$ cat src/rtl/psum_pkg.sv
// Shared types and helpers for the partial-sum reduce/accumulate output stage.
// Holds the accumulator width rule, the output FSM states and a generic saturator.
package psum_pkg;

    typedef enum logic {
        ACCUM = 1'b0,
        HOLD  = 1'b1
    } state_t;

    // Widest signed value the saturator handles
    localparam int SAT_W = 128;

    // Accumulator width: lane width plus lane-reduction and pass growth
    function automatic int sum_width(
        input int acc_w,
        input int lanes,
        input int passes
    );
        return acc_w + $clog2(lanes) + $clog2(passes);
    endfunction

    // Clamp a signed value into the range of an ow-bit signed number
    function automatic logic signed [SAT_W-1:0] saturate(
        input logic signed [SAT_W-1:0] v,
        input int                      ow
    );
        logic signed [SAT_W-1:0] one;
        logic signed [SAT_W-1:0] hi;
        logic signed [SAT_W-1:0] lo;
        one = 1;
        hi  = (one <<< (ow - 1)) - one;
        lo  = -hi - one;
        if (v > hi) begin
            return hi;
        end else if (v < lo) begin
            return lo;
        end
        return v;
    endfunction

endpackage

$ cat src/rtl/coord_counter.sv
// Nested ch -> x -> y wrap counters that tag each output with its coordinate.
// Extents of zero behave as one; frame_done flags the final coordinate handshake.
module coord_counter #(
    parameter int FEATURE_MAP_WIDTH  = 1024,
    parameter int FEATURE_MAP_HEIGHT = 1024,
    parameter int OUTPUT_NB_CHANNELS = 64
) (
    input  logic                                    clk,
    input  logic                                    arst_in,
    input  logic                                    advance,
    input  logic [$clog2(FEATURE_MAP_WIDTH+1)-1:0]  cfg_fm_width,
    input  logic [$clog2(FEATURE_MAP_HEIGHT+1)-1:0] cfg_fm_height,
    input  logic [$clog2(OUTPUT_NB_CHANNELS+1)-1:0] cfg_nb_ch,
    output logic [$clog2(FEATURE_MAP_WIDTH)-1:0]    output_x,
    output logic [$clog2(FEATURE_MAP_HEIGHT)-1:0]   output_y,
    output logic [$clog2(OUTPUT_NB_CHANNELS)-1:0]   output_ch,
    output logic                                    frame_done
);

    localparam int XCW = $clog2(FEATURE_MAP_WIDTH + 1);
    localparam int YCW = $clog2(FEATURE_MAP_HEIGHT + 1);
    localparam int CCW = $clog2(OUTPUT_NB_CHANNELS + 1);

    logic [XCW:0] x_next;
    logic [YCW:0] y_next;
    logic [CCW:0] ch_next;
    logic         x_last;
    logic         y_last;
    logic         ch_last;

    // Last-position detection; comparing index+1 against the extent also
    // treats a zero extent as one and copes with a shrunken extent
    always_comb begin
        x_next  = (XCW+1)'(output_x) + (XCW+1)'(1);
        y_next  = (YCW+1)'(output_y) + (YCW+1)'(1);
        ch_next = (CCW+1)'(output_ch) + (CCW+1)'(1);
        x_last  = x_next >= (XCW+1)'(cfg_fm_width);
        y_last  = y_next >= (YCW+1)'(cfg_fm_height);
        ch_last = ch_next >= (CCW+1)'(cfg_nb_ch);
    end

    assign frame_done = advance && ch_last && x_last && y_last;

    // Channel innermost, then x, then y; everything wraps at frame end
    always_ff @(posedge clk or posedge arst_in) begin
        if (arst_in) begin
            output_x  <= '0;
            output_y  <= '0;
            output_ch <= '0;
        end else if (advance) begin
            if (ch_last) begin
                output_ch <= '0;
                if (x_last) begin
                    output_x <= '0;
                    if (y_last) begin
                        output_y <= '0;
                    end else begin
                        output_y <= output_y + 1'b1;
                    end
                end else begin
                    output_x <= output_x + 1'b1;
                end
            end else begin
                output_ch <= output_ch + 1'b1;
            end
        end
    end

endmodule

$ cat src/rtl/psum_reduce_accum.sv
// Reduces NUM_LANES partial sums, accumulates them over cfg_nb_passes inputs
// and presents the requantised result on valid/ready. Option: OUT_RELU_EN.
module psum_reduce_accum
    import psum_pkg::*;
#(
    parameter int NUM_LANES          = 4,
    parameter int ACC_WIDTH          = 32,
    parameter int IO_DATA_WIDTH      = 16,
    parameter int MAX_PASSES         = 64,
    parameter int FEATURE_MAP_WIDTH  = 1024,
    parameter int FEATURE_MAP_HEIGHT = 1024,
    parameter int OUTPUT_NB_CHANNELS = 64
) (
    input  logic                                    clk,
    input  logic                                    arst_in,
    input  logic [$clog2(MAX_PASSES+1)-1:0]         cfg_nb_passes,
    input  logic [5:0]                              cfg_shift,
    input  logic [$clog2(FEATURE_MAP_WIDTH+1)-1:0]  cfg_fm_width,
    input  logic [$clog2(FEATURE_MAP_HEIGHT+1)-1:0] cfg_fm_height,
    input  logic [$clog2(OUTPUT_NB_CHANNELS+1)-1:0] cfg_nb_ch,
    input  logic signed [ACC_WIDTH-1:0]             lane_data [NUM_LANES],
    input  logic                                    in_valid,
    output logic                                    in_ready,
    output logic signed [IO_DATA_WIDTH-1:0]         out_data,
    output logic                                    out_valid,
    input  logic                                    out_ready,
    output logic [$clog2(FEATURE_MAP_WIDTH)-1:0]    output_x,
    output logic [$clog2(FEATURE_MAP_HEIGHT)-1:0]   output_y,
    output logic [$clog2(OUTPUT_NB_CHANNELS)-1:0]   output_ch,
    output logic                                    frame_done
);

    localparam int PW = $clog2(MAX_PASSES + 1);
    localparam int SW = sum_width(ACC_WIDTH, NUM_LANES, MAX_PASSES);

    state_t                     state;
    logic signed [SW-1:0]       acc;
    logic [PW-1:0]              pass_cnt;
    logic [PW-1:0]              passes_q;
    logic [5:0]                 shift_q;

    logic signed [SW-1:0]       lane_ext [NUM_LANES];
    logic signed [SW-1:0]       lane_sum;
    logic [PW-1:0]              passes_raw;
    logic [PW-1:0]              passes_eff;
    logic [5:0]                 shift_eff;
    logic                       is_final;
    logic signed [SW-1:0]       acc_base;
    logic signed [SW-1:0]       acc_new;
    logic signed [SW-1:0]       shifted;
    logic signed [SW-1:0]       clamped;
    logic signed [IO_DATA_WIDTH-1:0] sat_data;
    logic                       accept;
    logic                       final_acc;
    logic                       out_hs;

    // Sign-extend every lane to the accumulator width
    for (genvar i = 0; i < NUM_LANES; i++) begin : g_lane
        assign lane_ext[i] = {{(SW-ACC_WIDTH){lane_data[i][ACC_WIDTH-1]}},
                              lane_data[i]};
    end

    // Lane reduction; SW leaves headroom so no overflow handling is needed
    always_comb begin
        lane_sum = '0;
        for (int i = 0; i < NUM_LANES; i++) begin
            lane_sum = lane_sum + lane_ext[i];
        end
    end

    // Group config: live inputs on the first pass, latched copies afterwards
    always_comb begin
        passes_raw = (pass_cnt == '0) ? cfg_nb_passes : passes_q;
        passes_eff = (passes_raw == '0) ? PW'(1) : passes_raw;
        shift_eff  = (pass_cnt == '0) ? cfg_shift : shift_q;
        is_final   = pass_cnt == (passes_eff - PW'(1));
    end

    // Accumulate, shift (floor), optional ReLU, then saturate
    always_comb begin
        acc_base = (pass_cnt == '0) ? '0 : acc;
        acc_new  = acc_base + lane_sum;
        shifted  = acc_new >>> shift_eff;
`ifdef OUT_RELU_EN
        clamped  = shifted[SW-1] ? '0 : shifted;
`else
        clamped  = shifted;
`endif
        sat_data = IO_DATA_WIDTH'(saturate(
                       {{(SAT_W-SW){clamped[SW-1]}}, clamped},
                       IO_DATA_WIDTH));
    end

    // Only the final pass is blocked by an unconsumed result
    assign in_ready  = !(is_final && out_valid && !out_ready);
    assign accept    = in_valid && in_ready;
    assign final_acc = accept && is_final;
    assign out_hs    = out_valid && out_ready;

    // Accumulation, result capture and ACCUM/HOLD sequencing
    always_ff @(posedge clk or posedge arst_in) begin
        if (arst_in) begin
            state     <= ACCUM;
            acc       <= '0;
            pass_cnt  <= '0;
            passes_q  <= '0;
            shift_q   <= '0;
            out_data  <= '0;
            out_valid <= 1'b0;
        end else begin
            if (accept) begin
                acc      <= acc_new;
                pass_cnt <= is_final ? '0 : pass_cnt + PW'(1);
                if (pass_cnt == '0) begin
                    passes_q <= cfg_nb_passes;
                    shift_q  <= cfg_shift;
                end
            end
            if (final_acc) begin
                out_data <= sat_data;
            end
            unique case (state)
                ACCUM: begin
                    if (final_acc) begin
                        state     <= HOLD;
                        out_valid <= 1'b1;
                    end
                end
                HOLD: begin
                    if (out_hs && !final_acc) begin
                        state     <= ACCUM;
                        out_valid <= 1'b0;
                    end
                end
                default: begin
                    state     <= ACCUM;
                    out_valid <= 1'b0;
                end
            endcase
        end
    end

    coord_counter #(
        .FEATURE_MAP_WIDTH  (FEATURE_MAP_WIDTH),
        .FEATURE_MAP_HEIGHT (FEATURE_MAP_HEIGHT),
        .OUTPUT_NB_CHANNELS (OUTPUT_NB_CHANNELS)
    ) u_coord (
        .clk           (clk),
        .arst_in       (arst_in),
        .advance       (out_hs),
        .cfg_fm_width  (cfg_fm_width),
        .cfg_fm_height (cfg_fm_height),
        .cfg_nb_ch     (cfg_nb_ch),
        .output_x      (output_x),
        .output_y      (output_y),
        .output_ch     (output_ch),
        .frame_done    (frame_done)
    );

endmodule

$ cat config.mk
export PLATFORM = ihp-sg13g2
export DESIGN_NAME = psum_reduce_accum
export DESIGN_NICKNAME = d
export VERILOG_FILES = /design/src/rtl/psum_pkg.sv /design/src/rtl/coord_counter.sv /design/src/rtl/psum_reduce_accum.sv
export SDC_FILE = /design/constraint.sdc
export NUM_CORES = 1
export LEC_CHECK = 0
export BUFFER_PORTS_ARGS = -buffer_cell sg13g2_buf_1
export CAP_MARGIN = 30
export CORE_ASPECT_RATIO = 0.8
export CORE_MARGIN = 25
export CORE_UTILIZATION = 57
export DETAILED_ROUTE_END_ITERATION = 8
export GPL_ROUTABILITY_DRIVEN = 0
export PLACE_DENSITY = 0.78
export SYNTH_ARGS = -nofsm -noshare
export SYNTH_HDL_FRONTEND = slang
export SYNTH_HIERARCHICAL = 1
export SYNTH_SLANG_ARGS = --single-unit
$ cat constraint.sdc
create_clock -name clk -period 5.1 [get_ports clk]
set_input_delay 1.275 -clock clk [delete_from_list [all_inputs] [get_ports clk]]
set_output_delay 1.275 -clock clk [all_outputs]
set_load 0.005 [all_outputs]
==> results of run 1 <==
cells by family after synthesis:
kind of cell | count (synthesis) | share of synthesized area, %
multiplexers | 105 | 5.96
buffers and inverters | 469 | 11.0
flip-flops | 104 | 14.4
AO/OA/AOI/OAI | 864 | 25.4
XOR/XNOR | 241 | 9.90
AND/OR/NAND/NOR | 1309 | 33.3
how the worst min path moves through the flow:
stage / start / cells after the start / slack (ps) / endpoint
detailed placement: acc[20] / 2 / 280 / acc[20]
CTS: out_data[12] / 2 / 290 / out_data[12]
global placement: acc[13] / 2 / 270 / acc[13]
floorplan: acc[12] / 2 / 260 / acc[12]
finish: acc[14] / 2 / 290 / acc[14]
global route: acc[14] / 2 / 300 / acc[14]
routing by layer:
metal   GRT usage, %  vias up  part of all wire, %
Metal4         0.508      104                  8.3
Metal2          31.4    10936                   46
Metal3          21.5     1472                   44
Metal5         0.553        -                  1.5
Metal1             -    11763                    -
sequential cells by signal, indices dropped and copies added (netlist names):
name and count:
pass_cnt 7, out_valid 1, u_coord/output_ch 6, passes_q 7
shift_q 6, acc 40, out_data 16, u_coord/output_x 10
u_coord/output_y 10, state 1
timing repair:
action,4_1_cts,5_1_grt
setup buffers,7,94
endpoints found under the setup margin,14,15
pin swaps,7,119
gates cloned,0,0
gates resized for setup,0,77
worst max-delay path: cells and delay by family:
family	cells	cell delay (ps)
AND/OR/NAND/NOR	11	1400
AO/OA/AOI/OAI	7	1220
buffers and inverters	8	930
XOR/XNOR	2	320
multiplexers	1	140
metrics by stage:
step | std cells | TNS (ps) | hold WS [ps] | setup slack (ps)
after floorplan | 3092 | 0 | 262 | 190
after global placement | 3433 | -2520 | 275 | -207
after detailed placement | 3433 | -3960 | 277 | -307
after CTS | 3465 | 0 | 286 | 0.476
after global routing | 3556 | -3280 | 300 | -285
final | 3556 | -408 | 290 | -99.4
cell usage in the layout (no fill, tap or decap), types with 54 or more instances in the layout:
cell,netlist,routed
xor2_1,60,60
nand2_1,308,300
and2_1,122,119
or2_1,80,79
nand4_1,54,54
inv_1,77,85
o21ai_1,322,322
a221oi_1,100,100
buf_1,284,747
mux2_1,93,92
nand2b_1,69,69
a22oi_1,62,62
a21oi_1,248,244
nor3_1,82,77
xnor2_1,181,181
nand3_1,113,113
a21o_1,124,123
nor2_1,255,248
dfrbpq_1,104,104
final cells by class:
| class | instances | area (µm²) | area share (%) |
|---|---|---|---|
| clock buffers | 17 | 771 | 1.96 |
| clock inverters | 8 | 43.5 | 0.110 |
| inverters | 77 | 419 | 1.06 |
| multi-input cells | 2519 | 26600 | 67.4 |
| flip-flops and latches | 104 | 5090 | 12.9 |
| repair buffers | 831 | 6540 | 16.6 |
==> results.yml, run 1 <==
floorplanning:
  die_h_um: 273
  tap_cells: 0
  initial_utilization_pct: 58.0
  dieArea_mm2: 0.0896
  core_area_mm2: 0.0609
  rows: 58
  die_w_um: 328
  ios: 219
detailed_routing:
  wl_per_cell_um: 26.8
  wirelength_um: 95500
  via_count: 24275
  drt_iter0_drc: 2042
  dr_wl_metal3_um: 42100
  metal4_length_um: 7920
  wl_metal2_um: 43900
  vias_per_cell: 6.83
  ant_nets: 0
  first_pass_iters: 5
  drc: 0
worst_setup_path:
  required_ps: 5190
  critPathLaunch: "lane_data[66]"
  rr_worst_depth: 29
  rrSetupSlack_ps: 190
  crit_fanout: 8
  worstReg2RegStart: "pass_cnt[4]"
  endpoint: "out_data[14]"
  worst_ep_arrival_time_ps: 5290
  critPathKind: "in2reg"
  r2r-end: "out_data[14]"
  crit_top_cell: "a221oi_1"
  cpPeakStageDelay_ps: 320
  crit_path_start_kind: "primary input"
  cp-end-kind: "flip-flop"
  cp_slowest_cell: "a221oi_1"
clock_tree:
  htree_levels: 4
  clkSlewWorstSetupHoldPaths_ps: 30
  clkSinkCount: 104
  cts_tree: "built"
  root_buffer: "buf_16"
  insertion_delay_ps: 230
  clk_path_buf_depth: 2
  holdBufCountCts: 0
  numCtsBuffers: 17
layout:
  area_growth_pct: 11.5
  utilization_pct: 64.7
  nFillCells: 3316
  stdcell_area_mm2: 0.0394
  drive_gt1_share_pct: 5.01
  n_antenna_cell: 0
  layout.nets: 3724
sta:
  min_period_over_period_pct: 102
  rsz0062_at_grt: "true"
  hold_viol_final: 0
  worst_slew_pin_slew_ps: 559
  clock_skew_ps: 14.8
  finalMaxSlewViolations: 0
  setup_ws_ps: -99.4
  period_needed_ps: 5200
  slew_headroom_pct: 77.7
  setup_violations: 11
  fmax_ghz: 0.192
  drv_fanout: 1
synth:
  synth_nets: 3266
  seq_area_frac_synth_pct: 14.4
  synth_top_area_share_pct: 14.4
  yosysMostFrequentCell: "o21ai_1"
  synth_cell_types: 40
  synth-main-ff-cell: "dfrbpq_1"
  synth-seq-cells: 104
  syn_avg_cell_area_um2: 11.4
  synth_top_area_cell: "dfrbpq_1"
  synth_area_mm2: 0.0354
  synth_cells: 3092
  synth_commonest_cells: "322 x o21ai_1, 308 x nand2_1, 284 x buf_1"
  yosysWarnings: 4
  netlist_top_cells_area: "dfrbpq_1 14%, o21ai_1 8.3%, xnor2_1 7.4%"
global_route:
  grt_pass1_wl_um: 145000
  grt.overflow.total: 0
  grt_max_degree: 17
  grt_pass1_vias: 22608
  antenna_found_initial: 0
  track_usage_pct: 13.3
min_path:
  hp-class: "reg2reg"
outcome:
  outcome: "complete, but fails checks"
  failed_checks: "fanout limit, setup timing"
placed_design:
  port_buffers: 218
  post_dp_cell_area_mm2: 0.0375
  dpl.hpwl_um: 78800
run:
  drv_cap: 0
Power of run 1 is not shown: default switching activity piles up to over one toggle a cycle in this logic, so the estimate is an artifact.
==> run 2, diff against run 1 <==
--- a/config.mk
+++ b/config.mk
@@ -12,7 +12,9 @@
 export CORE_UTILIZATION = 57
 export DETAILED_ROUTE_END_ITERATION = 8
 export GPL_ROUTABILITY_DRIVEN = 0
+export GPL_TIMING_DRIVEN = 0
 export PLACE_DENSITY = 0.78
+export SETUP_SLACK_MARGIN = 0.1
 export SYNTH_ARGS = -nofsm -noshare
 export SYNTH_HDL_FRONTEND = slang
 export SYNTH_HIERARCHICAL = 1
==> results.yml, run 2 (synthesized netlist as in run 1, its figures left out) <==
run:
  drv_cap: 0
detailed_routing:
  ant_nets: 0
  wl_per_cell_um: 29.7
  first_pass_iters: 5
  vias_per_cell: 7.00
  drt_iter0_drc: 2658
  drc: 0
  via_count: 25969
  wirelength_um: 110000
min_path:
  hold_depth: 2
  hold_start: "out_data[12]"
  holdPathEnd: "out_data[12]"
  hp-class: "reg2reg"
floorplanning:
  ios: 219
  die_w_um: 328
  core_area_mm2: 0.0609
  initial_utilization_pct: 58.0
  dieArea_mm2: 0.0896
  tap_cells: 0
  rows: 58
  die_h_um: 273
clock_tree:
  numCtsBuffers: 17
  holdBufCountCts: 0
  htree_levels: 4
  insertion_delay_ps: 250
  clk_path_buf_depth: 2
  root_buffer: "buf_16"
  clkSlewWorstSetupHoldPaths_ps: 30
  clkSinkCount: 104
  cts_tree: "built"
layout:
  final_common_cell: "buf_1"
  drive_gt1_share_pct: 10.3
  final_cell_mix: "721 x buf_1, 322 x o21ai_1, 294 x nand2_1"
  area_growth_pct: 18.5
  reg.largest.list: "acc (40), out_data (16)"
  n_antenna_cell: 0
  largest-register: "acc"
  nFillCells: 3043
  largest_reg_flops: 40
  layout.nets: 3880
worst_setup_path:
  cp_slowest_cell: "o21ai_1"
  cpPeakStageDelay_ps: 190
  worstReg2RegStart: "pass_cnt[3]"
  crit_path_start_kind: "primary input"
  path_buf_inv: 28
  crit_family: "buffers and inverters"
  r2r-end: "out_data[0]"
  rr_worst_depth: 41
  worst_ep_arrival_time_ps: 5770
  cp-end-kind: "flip-flop"
  crit_fanout: 8
  crit_top_cell: "buf_1"
  rrSetupSlack_ps: -120
  required_ps: 5210
  critPathKind: "in2reg"
outcome:
  outcome: "complete, but fails checks"
  failed_checks: "fanout limit, setup timing"
sta:
  clock_skew_ps: 31.5
  hold_viol_final: 0
  hold_ws_ps: 284
  fmax_ghz: 0.177
  period_needed_ps: 5660
  rsz0062_at_grt: "true"
  slew_headroom_pct: 82.2
  min_period_over_period_pct: 111
  worst_slew_pin_slew_ps: 447
  setup_violations: 15
  finalMaxSlewViolations: 0
  setup_ws_ps: -557
  drv_fanout: 1
placed_design:
  dpl.hpwl_um: 84000
  port_buffers: 152
global_route:
  grt.overflow.total: 0
  antenna_found_initial: 0
  grt_max_degree: 17
  grt_pass1_wl_um: 162000
  grt_pass1_vias: 23923
  track_usage_pct: 15.2
## run 2: cell count changes in the layout (fill, tap and decap cells not counted), sizes merged
| cell | before | now |
|---|---|---|
| buf | 848 | 1004 |
## run 2: repair_timing
item | CTS | global route
pin swaps | 145 | 68
setup endpoints to repair | 79 | 16
setup buffers | 253 | 56
gates resized for setup | 186 | 79
## run 2: tightest hold or removal path: stages (launching register included)
cell	delay, ps
dfrbpq_1	170
nand2_1	30
o21ai_1	40
## run 2: worst max-delay path by stage
stage                             start          end  slack [ps]  depth (start not counted)
after detailed placement    pass_cnt[3]  out_data[0]       -1810                         37
after CTS                 lane_data[35]  out_data[6]          70                         28
after global routing      lane_data[75]  out_data[0]        -690                         45
after global placement    lane_data[41]  out_data[1]        -620                         26
final                     lane_data[75]  out_data[0]        -560                         45
after floorplan           lane_data[46]  out_data[0]         190                         27
## run 2: layout make-up
type / instances / area (µm²) / area share (%)
buffer: 392 / 3840 / 9.16
clock buffer: 17 / 771 / 1.84
clock inverter: 8 / 43.5 / 0.104
inverter: 77 / 421 / 1.00
multi-input combinational: 2519 / 26700 / 63.7
sequential: 104 / 5090 / 12.2
timing repair buffer: 595 / 5030 / 12.0
## run 2: metal layers
layer | global-route usage [%] | vias to the layer above | routed length (µm)
Metal3 | 24.6 | 2066 | 47800
Metal1 | - | 12059 | -
Metal2 | 34.4 | 11573 | 46400
Metal4 | 2.20 | 271 | 13300
Metal5 | 0.671 | - | 2780
## run 2: stage by stage
step	setup WS [ps]	instances	instance area (µm²)	TNS, ps	utilization, %
floorplan	190	3092	35400	0	-
global placement	-616	3244	36500	-8170	59.8
detailed placement	-1810	3378	37400	-79370	61.4
CTS	69.4	3656	41000	0	67.2
global route	-692	3712	41900	-9080	68.8
finish	-557	3712	41900	-7120	68.8
Power of run 2 is left out for the same reason.
==> run 3, diff against run 2 <==
--- a/config.mk
+++ b/config.mk
@@ -13,6 +13,7 @@
 export DETAILED_ROUTE_END_ITERATION = 8
 export GPL_ROUTABILITY_DRIVEN = 0
 export GPL_TIMING_DRIVEN = 0
+export MAX_ROUTING_LAYER = Metal4
 export PLACE_DENSITY = 0.78
 export SETUP_SLACK_MARGIN = 0.1
 export SYNTH_ARGS = -nofsm -noshare
==> results.yml, run 3 (synthesized netlist as in run 1, its figures left out) <==
outcome:
  outcome: "complete, but fails checks"
  failed_checks: "DRC, fanout limit, setup timing"
sta:
  slew_headroom_pct: 81.2
  worst_slew_pin_slew_ps: 471
  min_period_over_period_pct: 111
  hold_viol_final: 0
  fmax_ghz: 0.177
  period_needed_ps: 5660
  finalMaxSlewViolations: 0
  finalSetupTns_ps: -7060
  drv_fanout: 1
  setup_ws_ps: -561
  rsz0062_at_grt: "true"
  clock_skew_ps: 160
  setup_violations: 15
global_route:
  antenna_found_initial: 0
  grt_max_degree: 17
  grt_pass1_vias: 24070
  track_usage_pct: 21.1
  grt.overflow.total: 0
  grt_pass1_wl_um: 164000
clock_tree:
  clkSinkCount: 104
  clk_path_buf_depth: 2
  cts_tree: "built"
  insertion_delay_ps: 370
  root_buffer: "buf_16"
  numCtsBuffers: 17
  clkSlewWorstSetupHoldPaths_ps: 30
  htree_levels: 4
detailed_routing:
  via_count: 26538
  vias_per_cell: 7.10
  drc: 275
  wl_per_cell_um: 30.6
  drt_iter0_drc: 3391
  wirelength_um: 114000
  ant_nets: 0
  first_pass_iters: 9
floorplanning:
  core_area_mm2: 0.0609
  initial_utilization_pct: 58.0
  dieArea_mm2: 0.0896
  tap_cells: 0
  ios: 219
  die_h_um: 273
  die_w_um: 328
  rows: 58
layout:
  final_cell_mix: "734 x buf_1, 322 x o21ai_1, 295 x nand2_1"
  final_common_cell: "buf_1"
  drive_gt1_share_pct: 10.5
  layout.nets: 3904
  n_antenna_cell: 0
  largest_reg_flops: 40
  largest-register: "acc"
  area_growth_pct: 20.0
  reg.largest.list: "acc (40), out_data (16)"
worst_setup_path:
  rr_worst_depth: 36
  r2r-end: "out_data[3]"
  cp_slowest_cell: "a221oi_1"
  required_ps: 5190
  crit_top_cell: "buf_1"
  critPathKind: "in2reg"
  worstReg2RegStart: "pass_cnt[3]"
  crit_path_start_kind: "primary input"
  crit_fanout: 8
  critPathLaunch: "lane_data[75]"
  rrSetupSlack_ps: -300
  cp-end-kind: "flip-flop"
  worst_ep_arrival_time_ps: 5750
  cpPeakStageDelay_ps: 240
run:
  drv_cap: 0
placed_design:
  port_buffers: 152
  dpl.hpwl_um: 84000
  place_ws_ps: -1810
min_path:
  hold_start: "out_data[12]"
  hold_depth: 2
  hp-class: "reg2reg"
  holdPathEnd: "out_data[12]"
-- run 3: routing by layer --
layer	global-route usage [%]	wire [µm]	vias up
Metal5	-	0	-
Metal4	1.09	15100	0
Metal3	25.4	51200	2575
Metal2	35.6	47900	11865
Metal1	-	-	12098
-- run 3: worst max-delay path by stage --
stage,to,depth (start not counted)
after floorplan,out_data[0],27
after global placement,out_data[1],26
after detailed placement,out_data[0],37
after CTS,out_data[6],28
after global routing,out_data[3],43
final,out_data[3],43
-- run 3: area by class of cell --
| type | instances | area [µm²] |
|---|---|---|
| buffer | 392 | 3970 |
| clock buffer | 17 | 771 |
| clock inverter | 8 | 43.5 |
| fill | 3010 | 18500 |
| inverter | 77 | 423 |
| multi-input combinational | 2519 | 26700 |
| sequential | 104 | 5090 |
| timing repair buffer | 619 | 5390 |
-- run 3: what timing repair did --
item	in CTS	in global routing
endpoints found under the setup margin	79	17
pin swaps	145	99
setup buffers	253	80
hold buffers	0	0
gates resized for setup	186	108
-- run 3: critical path: cells and delay by family --
family          cells  cell delay (ps)
simple gates        4              510
mux                 1              120
buf+inv            26             1930
xor+xnor            1              170
compound gates     11             1690
-- run 3: through the flow --
step	utilization (%)	instances	area (µm²)	hold slack, ps
detailed placement	61.4	3378	37400	278
CTS	67.2	3656	41000	286
global placement	59.8	3244	36500	274
finish	69.6	3736	42400	286
floorplan	-	3092	35400	262
global route	69.6	3736	42400	307
Power of run 3 is left out for the same reason.
